`src/rtl/lcd_timing_gen_if.sv`:
```
// lcd_timing_gen_if: timing configuration inputs and panel timing outputs of the LCD timing generator
interface lcd_timing_gen_if #(
    parameter int C_HOR_WIDTH = 12,
    parameter int C_VER_WIDTH = 11
);
    logic                   iEn;
    logic [C_HOR_WIDTH-1:0] iHWidth, iHBackPorch, iHFrontPorch, iHResolution;
    logic [C_VER_WIDTH-1:0] iVWidth, iVBackPorch, iVFrontPorch, iVResolution;
    logic                   iHPolarity, iVPolarity, iEnVideoPolarity, iCfgUpdate;
    logic                   oHSynch, oVSynch, oEnVideo;
    logic [C_HOR_WIDTH-1:0] oHAddr;
    logic [C_VER_WIDTH-1:0] oVAddr;
    logic                   oFrameStart, oLineStart, oCfgAck;

    modport master (
        input  iEn, iHWidth, iHBackPorch, iHFrontPorch, iHResolution,
               iVWidth, iVBackPorch, iVFrontPorch, iVResolution,
               iHPolarity, iVPolarity, iEnVideoPolarity, iCfgUpdate,
        output oHSynch, oVSynch, oEnVideo, oHAddr, oVAddr, oFrameStart, oLineStart, oCfgAck
    );

    modport slave (
        output iEn, iHWidth, iHBackPorch, iHFrontPorch, iHResolution,
               iVWidth, iVBackPorch, iVFrontPorch, iVResolution,
               iHPolarity, iVPolarity, iEnVideoPolarity, iCfgUpdate,
        input  oHSynch, oVSynch, oEnVideo, oHAddr, oVAddr, oFrameStart, oLineStart, oCfgAck
    );
endinterface

```
`src/rtl/lcd_timing_gen.sv`:
```
// lcd_timing_gen: LCD/RGB panel sync, data-enable and address generator with frame-aligned timing updates
module lcd_timing_gen #(
    parameter int C_HOR_WIDTH  = 12,
    parameter int C_VER_WIDTH  = 11,
    parameter int C_PIPE_DELAY = 2
) (
    input logic              iClkPixel,
    input logic              iRst,
    lcd_timing_gen_if.master bus
);
    localparam int HW    = C_HOR_WIDTH;
    localparam int VW    = C_VER_WIDTH;
    localparam int HT    = HW + 2;
    localparam int VT    = VW + 2;
    localparam int CFG_W = 4 * HW + 4 * VW + 3;
    localparam int OUT_W = HW + VW + 5;

    typedef enum logic {IDLE, PENDING} state_t;

    state_t           state, nextState;
    logic [CFG_W-1:0] cfgIn, shadow;
    logic [HW-1:0]    hWidth, hBack, hFront, hRes;
    logic [VW-1:0]    vWidth, vBack, vFront, vRes;
    logic             hPol, vPol, dePol;
    logic [HT-1:0]    hCnt, hTotal, hLast, hStart;
    logic [VT-1:0]    vCnt, vTotal, vLast, vStart;
    logic             hEnd, vEnd, frameEnd, doUpdate, lineAct, frameAct, videoAct, cfgAck;
    logic [OUT_W-1:0] curVec, idleVec;
    logic [OUT_W-1:0] pipe [0:C_PIPE_DELAY];

    assign cfgIn = {bus.iHWidth, bus.iHBackPorch, bus.iHFrontPorch, bus.iHResolution,
                    bus.iVWidth, bus.iVBackPorch, bus.iVFrontPorch, bus.iVResolution,
                    bus.iHPolarity, bus.iVPolarity, bus.iEnVideoPolarity};
    assign {hWidth, hBack, hFront, hRes, vWidth, vBack, vFront, vRes, hPol, vPol, dePol} = shadow;
    assign idleVec = {~bus.iHPolarity, ~bus.iVPolarity, ~bus.iEnVideoPolarity, (OUT_W - 3)'(0)};
    assign {bus.oHSynch, bus.oVSynch, bus.oEnVideo, bus.oHAddr, bus.oVAddr,
            bus.oFrameStart, bus.oLineStart} = pipe[C_PIPE_DELAY];
    assign bus.oCfgAck = cfgAck;

    // Frame geometry from the shadow timing; a zero total behaves as a single position
    always_comb begin
        hTotal   = HT'(hWidth) + HT'(hBack) + HT'(hFront) + HT'(hRes);
        vTotal   = VT'(vWidth) + VT'(vBack) + VT'(vFront) + VT'(vRes);
        hLast    = (hTotal == '0) ? '0 : hTotal - HT'(1);
        vLast    = (vTotal == '0) ? '0 : vTotal - VT'(1);
        hStart   = HT'(hWidth) + HT'(hBack);
        vStart   = VT'(vWidth) + VT'(vBack);
        hEnd     = hCnt == hLast;
        vEnd     = vCnt == vLast;
        frameEnd = bus.iEn && hEnd && vEnd;
        lineAct  = hCnt >= hStart && hCnt < hStart + HT'(hRes);
        frameAct = vCnt >= vStart && vCnt < vStart + VT'(vRes);
        videoAct = lineAct && frameAct;
        curVec   = {(hCnt < HT'(hWidth)) ? hPol : ~hPol,
                    (vCnt < VT'(vWidth)) ? vPol : ~vPol,
                    videoAct ? dePol : ~dePol,
                    videoAct ? HW'(hCnt - hStart) : HW'(0),
                    videoAct ? VW'(vCnt - vStart) : VW'(0),
                    hCnt == '0 && vCnt == '0,
                    hCnt == '0};
    end

    // Update request tracking: a request is held until the next end of frame, extra requests merge
    always_comb begin
        doUpdate  = frameEnd && (state == PENDING || bus.iCfgUpdate);
        nextState = doUpdate ? IDLE : (bus.iEn && bus.iCfgUpdate) ? PENDING : state;
    end

    // Update FSM state register
    always_ff @(posedge iClkPixel) begin
        if (!iRst) state <= IDLE;
        else state <= nextState;
    end

    // Counters, shadow timing and output alignment stages; all freeze while iEn is low
    always_ff @(posedge iClkPixel) begin
        if (!iRst) begin
            hCnt   <= '0;
            vCnt   <= '0;
            shadow <= cfgIn;
            cfgAck <= 1'b0;
            for (int i = 0; i <= C_PIPE_DELAY; i++) pipe[i] <= idleVec;
        end else begin
            cfgAck <= doUpdate;
            if (doUpdate) shadow <= cfgIn;
            if (bus.iEn) begin
                hCnt <= hEnd ? '0 : hCnt + HT'(1);
                if (hEnd) vCnt <= vEnd ? '0 : vCnt + VT'(1);
                pipe[0] <= curVec;
                for (int i = 1; i <= C_PIPE_DELAY; i++) pipe[i] <= pipe[i-1];
            end
        end
    end
endmodule

```
`src/flat_wrapper.sv`:
```
// flat-port wrapper written by rule: the top's interface ports become plain ports
module lcd_timing_gen_flat 
#(
    parameter int C_HOR_WIDTH  = 12,
    parameter int C_VER_WIDTH  = 11,
    parameter int C_PIPE_DELAY = 2
)
  (iClkPixel, iRst, bus_iEn, bus_iHWidth, bus_iHBackPorch, bus_iHFrontPorch, bus_iHResolution, bus_iVWidth, bus_iVBackPorch, bus_iVFrontPorch, bus_iVResolution, bus_iHPolarity, bus_iVPolarity, bus_iEnVideoPolarity, bus_iCfgUpdate, bus_oHSynch, bus_oVSynch, bus_oEnVideo, bus_oHAddr, bus_oVAddr, bus_oFrameStart, bus_oLineStart, bus_oCfgAck);
  lcd_timing_gen_if #(.C_HOR_WIDTH(C_HOR_WIDTH), .C_VER_WIDTH(C_VER_WIDTH)) bus_i ();
  input logic iClkPixel;
  input logic iRst;
  input wire logic [$bits(bus_i.iEn)-1:0] bus_iEn;
  input wire logic [$bits(bus_i.iHWidth)-1:0] bus_iHWidth;
  input wire logic [$bits(bus_i.iHBackPorch)-1:0] bus_iHBackPorch;
  input wire logic [$bits(bus_i.iHFrontPorch)-1:0] bus_iHFrontPorch;
  input wire logic [$bits(bus_i.iHResolution)-1:0] bus_iHResolution;
  input wire logic [$bits(bus_i.iVWidth)-1:0] bus_iVWidth;
  input wire logic [$bits(bus_i.iVBackPorch)-1:0] bus_iVBackPorch;
  input wire logic [$bits(bus_i.iVFrontPorch)-1:0] bus_iVFrontPorch;
  input wire logic [$bits(bus_i.iVResolution)-1:0] bus_iVResolution;
  input wire logic [$bits(bus_i.iHPolarity)-1:0] bus_iHPolarity;
  input wire logic [$bits(bus_i.iVPolarity)-1:0] bus_iVPolarity;
  input wire logic [$bits(bus_i.iEnVideoPolarity)-1:0] bus_iEnVideoPolarity;
  input wire logic [$bits(bus_i.iCfgUpdate)-1:0] bus_iCfgUpdate;
  output wire logic [$bits(bus_i.oHSynch)-1:0] bus_oHSynch;
  output wire logic [$bits(bus_i.oVSynch)-1:0] bus_oVSynch;
  output wire logic [$bits(bus_i.oEnVideo)-1:0] bus_oEnVideo;
  output wire logic [$bits(bus_i.oHAddr)-1:0] bus_oHAddr;
  output wire logic [$bits(bus_i.oVAddr)-1:0] bus_oVAddr;
  output wire logic [$bits(bus_i.oFrameStart)-1:0] bus_oFrameStart;
  output wire logic [$bits(bus_i.oLineStart)-1:0] bus_oLineStart;
  output wire logic [$bits(bus_i.oCfgAck)-1:0] bus_oCfgAck;
  assign bus_i.iEn = bus_iEn;
  assign bus_i.iHWidth = bus_iHWidth;
  assign bus_i.iHBackPorch = bus_iHBackPorch;
  assign bus_i.iHFrontPorch = bus_iHFrontPorch;
  assign bus_i.iHResolution = bus_iHResolution;
  assign bus_i.iVWidth = bus_iVWidth;
  assign bus_i.iVBackPorch = bus_iVBackPorch;
  assign bus_i.iVFrontPorch = bus_iVFrontPorch;
  assign bus_i.iVResolution = bus_iVResolution;
  assign bus_i.iHPolarity = bus_iHPolarity;
  assign bus_i.iVPolarity = bus_iVPolarity;
  assign bus_i.iEnVideoPolarity = bus_iEnVideoPolarity;
  assign bus_i.iCfgUpdate = bus_iCfgUpdate;
  assign bus_oHSynch = bus_i.oHSynch;
  assign bus_oVSynch = bus_i.oVSynch;
  assign bus_oEnVideo = bus_i.oEnVideo;
  assign bus_oHAddr = bus_i.oHAddr;
  assign bus_oVAddr = bus_i.oVAddr;
  assign bus_oFrameStart = bus_i.oFrameStart;
  assign bus_oLineStart = bus_i.oLineStart;
  assign bus_oCfgAck = bus_i.oCfgAck;
  lcd_timing_gen #(.C_HOR_WIDTH(C_HOR_WIDTH), .C_VER_WIDTH(C_VER_WIDTH), .C_PIPE_DELAY(C_PIPE_DELAY)) u_core (.iClkPixel(iClkPixel), .iRst(iRst), .bus(bus_i));
endmodule
```
`config.mk`:
```
export PLATFORM = ihp-sg13g2
export DESIGN_NAME = lcd_timing_gen_flat
export DESIGN_NICKNAME = d
export VERILOG_FILES = /design/src/rtl/lcd_timing_gen_if.sv /design/src/rtl/lcd_timing_gen.sv /design/src/flat_wrapper.sv
export SDC_FILE = /design/constraint.sdc
export NUM_CORES = 1
export LEC_CHECK = 0
export BUFFER_PORTS_ARGS = -buffer_cell sg13g2_buf_2
export CELL_PAD_IN_SITES_DETAIL_PLACEMENT = 1
export CELL_PAD_IN_SITES_GLOBAL_PLACEMENT = 1
export CORE_UTILIZATION = 44
export DETAILED_ROUTE_END_ITERATION = 16
export HOLD_SLACK_MARGIN = 0.08
export PLACE_DENSITY = 0.75
export SETUP_SLACK_MARGIN = 0.5
export SLEW_MARGIN = 40
export SYNTH_ARGS = -nofsm -noshare
export SYNTH_HDL_FRONTEND = slang
export SYNTH_SLANG_ARGS = --single-unit
```
`constraint.sdc`:
```
create_clock -name iClkPixel -period 4.1 [get_ports iClkPixel]
set_input_delay 0.82 -clock iClkPixel [delete_from_list [all_inputs] [get_ports iClkPixel]]
set_output_delay 0.82 -clock iClkPixel [all_outputs]
set_load 0.1 [all_outputs]
```
; Word-level counts from Yosys, hierarchy flattened
; Memory sizes are Yosys's and may differ from the RTL's.
; Index checks and enable logic that the tools add are counted.
[classes]
n_mux = 18
eq_ne = 3
mul = 0
add_sub_neg = 14
n_reduce_logical = 15
n_div = 0
order_cmp = 6
n_bitwise = 10
shifts = 0
[ops]
columns = operator, n
row1 = 2-to-1 mux 95 bit, 2
row2 = 2-to-1 mux 28 bit, 3
row3 = adder 13 x 12 -> 14 bit, 2
row4 = logical NOT 14 bit, 2
row5 = 2-to-1 mux 14 bit, 2
row6 = adder 12 x 11 -> 13 bit, 2
row7 = logical NOT 13 bit, 2
row8 = 2-to-1 mux 13 bit, 2
row9 = "adder 14 x 1 -> 14 bit, second input constant", 1
row10 = adder 14 x 12 -> 14 bit, 1
row11 = == test 14 bit, 1
row12 = greater-or-equal comparator 14 x 13 -> 1 bit, 1
row13 = less-than comparator 14 x 12 -> 1 bit, 1
row14 = less-than comparator 14 bit, 1
row15 = "subtractor 14 x 1 -> 14 bit, second input constant", 1
row16 = adder 12 x 12 -> 13 bit, 1
row17 = "adder 13 x 1 -> 13 bit, second input constant", 1
row18 = adder 13 x 11 -> 13 bit, 1
row19 = == test 13 bit, 1
row20 = greater-or-equal comparator 13 x 12 -> 1 bit, 1
row21 = less-than comparator 13 x 11 -> 1 bit, 1
row22 = less-than comparator 13 bit, 1
row23 = "subtractor 13 x 1 -> 13 bit, second input constant", 1
row24 = adder 11 x 11 -> 12 bit, 1
row25 = other kinds (12), 33
[totals]
mem_count = 1
ramBits = 84
inputBits = 99
mem_bits_ro = 0
latchBits = 0
regBits = 124
wordCells = 72
[memory_table]
columns = name, words, word_bits, read_ports, rd_clocked_by_memory_dff, wr, line_no
row1 = u_core.pipe, 3, 28, 3, 0, 3, lcd_timing_gen.sv:29  ; logic [OUT_W-1:0] pipe [0:C_PIPE_DELAY];

; Longest topological paths before layout
[logic_depth]
ltp_word = 11
ltp_mapped = 35
depth_no_buf = 20

; Least setup slack after synthesis
; OpenSTA, ideal clock, no wires.
[synth_timing]
kind = register -> register
start = register u_core.shadow[71]
end = register u_core.shadow[58]
path_stages_with_launch = 36
n_path_buf = 15
setup_time_ps = 122
t_required_ps = 3978
arrival_time_ps = 3908
slack_ps = 69
cell_sequence = dfrbpq_1 buf_8 and2_1 buf_2 a221oi_1 buf_1 or2_1 buf_1 a21o_1 a221oi_1 buf_4 o21ai_1 nand3b_1 buf_4 a22oi_1 buf_8 a22oi_1 buf_4 nor3_1 buf_4 mux2_1 a21o_1 buf_4 nand3_1 buf_4 mux2_1 or4_1 nor4_2 nand3_1 buf_2 or3_1 o21ai_1 buf_4 buf_16 buf_16 mux2_1
[synth_via]
elab_chain_cells = 10
[synth_rtl]
columns = element, line_no
row1 = from (decl), lcd_timing_gen.sv:21  ; logic [CFG_W-1:0] cfgIn, shadow;
row2 = from (signal assigned), lcd_timing_gen.sv:80  ; shadow <= cfgIn;
row3 = from (signal assigned), lcd_timing_gen.sv:85  ; if (doUpdate) shadow <= cfgIn;
row4 = adder 12 x 12 -> 13 bit (*), lcd_timing_gen.sv:42  ; hTotal = HT'(hWidth) + HT'(hBack) + HT'(hFront) + HT'(hRes);
row5 = adder 13 x 12 -> 14 bit (*), lcd_timing_gen.sv:42
row6 = adder 14 x 12 -> 14 bit (*), lcd_timing_gen.sv:42
row7 = subtractor 14 x 1 -> 14 bit / logical NOT 14 bit (equally long branches), lcd_timing_gen.sv:44  ; hLast = (hTotal == '0) ? '0 : hTotal - HT'(1);
row8 = 2-to-1 mux 14 bit (*), lcd_timing_gen.sv:44
row9 = == test 14 bit (*), lcd_timing_gen.sv:48  ; hEnd = hCnt == hLast;
row10 = logical AND 1 bit (*) (2 in series), lcd_timing_gen.sv:50  ; frameEnd = bus.iEn && hEnd && vEnd;
row11 = logical AND 1 bit (*), lcd_timing_gen.sv:65  ; doUpdate = frameEnd && (state == PENDING || bus.iCfgUpdate);
row12 = inequality test 2 x 1 -> 1 bit (no source line) (*), n/a
; Mark *: on every way between the ends. The rest lies on a longest branch, timed or not.
; A chain may end at the register's enable or synchronous reset.

==> impl_metrics.py <==
metrics = {
    "outcome": {
        "status": "complete, but fails checks",
        "failed_checks": "setup timing",
    },
    "synth": {
        "yosysUniqueCellTypes": 36,
        "yosys-top-cells-count": "253 x nand2_1, 234 x buf_1, 208 x dfrbpq_1",
        "synth.largest_area_cell": "dfrbpq_1",
        "synth_most_common_cell": "nand2_1",
        "synth-seq-cells": 208,
        "synth_comb_area_leader": "simple AND/OR/NAND/NOR gates",
        "ys_seq_area_frac": 0.312,
        "ys.flop_type": "dfrbpq_1",
        "synth_area_per_cell_um2": 13.5,
        "synth-xor-area-share": 0.101,
        "synthSimpleGateAreaFrac": 0.240,
        "synthTopCellsByArea": "dfrbpq_1 31%, xnor2_1 8.3%, mux2_1 6.8%",
        "postSynthCellCount": 2409,
        "muxShareOfSynthArea": 0.0684,
        "yosys.area.top_type_share": 0.312,
        "syn_area_um2": 32600,
        "yosysWarnings": 1,
        "synth_compound_area_frac": 0.165,
    },
    "sta": {
        "drv_fanout": 0,
        "layout_min_cycle_time_ps": 4610,
        "maxSlewViolCount": 0,
        "setup_slack_ps": -507,
        "tns_ps": -38110,
        "fin_skew_ps": 29.1,
        "rsz0062_at_grt": "yes",
        "max_freq_mhz": 217,
        "whs_ps": 292,
        "period_share": 1.12,
        "max_slew_margin": 0.810,
        "tightest_slew_ps": 476,
        "finalSetupViolCount": 145,
        "hold_viol_final": 0,
    },
    "grt": {
        "antenna_found_initial": 0,
        "grt_pass1_vias": 18100,
        "overflow": 0,
        "grt_pass1_wl_um": 121000,
        "track_usage": 0.105,
        "grt_max_degree": 9,
    },
    "final_layout": {
        "utilization": 0.535,
        "synthToLayoutAreaGrowth_pct": 19.6,
        "drive_gt1_frac": 0.120,
        "nNetsFinal": 3026,
        "final_area_um2": 39000,
        "fillers": 5247,
        "n_antenna_cell": 0,
    },
    "detailed_routing": {
        "vias": 17700,
        "avgRoutedWirePerCell_um": 27.0,
        "drtIter0Drc": 1067,
        "drt-vias-per-instance": 6.05,
        "wl_metal4_um": 2520,
        "wl_metal3_um": 33300,
        "drt_first_pass_iters": 5,
        "wl_um": 79000,
        "drcViolationCount": 0,
        "antenna_left": 0,
        "wl_metal2_um": 43100,
    },
    "floorplanning": {
        "nWellTaps": 0,
        "rows": 71,
        "die-area_um2": 94400,
        "coreArea_um2": 72900,
        "pin_count": 128,
        "die_y_um": 307,
        "initial_utilization": 0.447,
        "die_w_um": 307,
    },
    "worst_setup_path": {
        "path_max_fanout": 8,
        "endpoint_kind": "flip-flop",
        "cp_data_required_time_ps": 4330,
        "cp_slowest_stage_delay_ps": 210,
        "critPathSlowestCell": "dfrbpq_2",
        "crit_top_cell": "buf_8",
        "critPathLaunchType": "flip-flop",
        "critPathArrivalTime_ps": 4840,
        "critPathKind": "flip-flop to flip-flop",
    },
    "placement": {
        "hpwl_um": 60500,
        "place_area_um2": 35200,
        "portBuffers": 127,
        "gp_congestion": 0.483,
    },
    "clocking": {
        "clk_latency_ps": 340,
        "cts_inserted_buffers": 31,
        "cts_tree": "done",
        "htree_num_levels": 2,
        "cts.reportedPaths.clkPinSlew_ps": 30,
        "cts_buffer_depth": 3,
        "cts_root_buffer": "buf_8",
        "hold_buffers": 0,
        "clkSinkCount": 208,
    },
    "power": {
        "peakVddDrop_uv": 10900,
        "p_per_area_nw_per_um2": 232,
        "leakagePower_uw": 2.04,
    },
    "worst_hold_path": {
        "hold_path_class": "flip-flop to flip-flop",
    },
    "run": {
        "max_cap_viol_count": 0,
    },
}
## what timing repair did
item,in CTS,in global routing
gates resized for setup,95,68
setup buffers,107,26
setup endpoints to repair,148,148
pin swaps,78,44
endpoints found under the hold margin,0,0
## sequential cells by signal, summed over array words and instances (netlist names)
name and flops:
u_core.bus.oCfgAck 1, u_core.hCnt 14, u_core.pipe 84, u_core.shadow 95, u_core.state 1, u_core.vCnt 13
## final timing paths
path	slack [ps]	endpoint	cells past startpoint	start
max	-510	u_core.pipe[0][11]$_SDFFCE_PN0P_	46	u_core.shadow[72]$_DFFE_PP_
min	290	u_core.pipe[0][1]$_SDFFCE_PN0P_	2	u_core.pipe[0][1]$_SDFFCE_PN0P_
max reg2reg	-510	u_core.pipe[0][11]$_SDFFCE_PN0P_	46	u_core.shadow[72]$_DFFE_PP_
min reg2reg	290	u_core.pipe[0][1]$_SDFFCE_PN0P_	2	u_core.pipe[0][1]$_SDFFCE_PN0P_
## metrics by stage
step / total power (uW) / worst slack [ps] / cells
4_1_cts: 8810 / -79.1 / 2901
3_3_place_gp: 6730 / -91.8 / 2761
6_report: 9050 / -507 / 2927
5_1_grt: 9560 / -735 / 2927
3_5_place_dp: 6890 / -228 / 2761
2_1_floorplan: 5920 / 109 / 2616
## kinds of logic (layout without fill, tap and decap cells)
family / count (synthesis) / count (layout)
mux: 123 / 123
xor+xnor: 227 / 227
buf+inv: 442 / 753
compound gates: 528 / 528
other cells: 1 / 208
flops: 208 / 208
simple gates: 880 / 880
## cell type report
type                            instances  area, um^2  area share
Tie cell                              208        1510      0.0387
Sequential cell                       208       10200       0.262
Timing Repair Buffer                  604        6250       0.160
Multi-Input combinational cell       1758       19000       0.488
Clock buffer                           33        1390      0.0356
Inverter                              116         633      0.0162
## metal layers
layer | vias to the layer above | track usage | part of all wire
Metal5 | - | 0 | 0.00016
Metal4 | 4 | 0.00175 | 0.032
Metal3 | 386 | 0.163 | 0.42
Metal2 | 8172 | 0.266 | 0.55
Metal1 | 9148 | - | -
## power breakdown
part           switching (uW)  internal [uW]
Combinational            2460           1940
Sequential                100           2850
Clock                     626           1080
## critical path: cells and delay by family (launching register included)
family,cells,cell delay [ps]
buf+inv,27,2050
simple gates,4,370
xor+xnor,3,440
flops,1,210
compound gates,11,1260
mux,1,170
## placed cells by master (no fill, tap or decap), types with 37 or more instances in the layout
cell type    n
a21o_1      47
a21oi_1    160
a221oi_1    53
a22oi_1     64
and2_1      59
buf_1      366
buf_16      50
buf_2      168
buf_8       46
dfrbpq_1   198
inv_1      115
mux2_1     123
nand2_1    252
nand2b_1    37
nand3_1     90
nor2_1     136
nor3_1      68
o21ai_1    185
tiehi      208
xnor2_1    186
xor2_1      41
(Power assumes the default switching activity.)
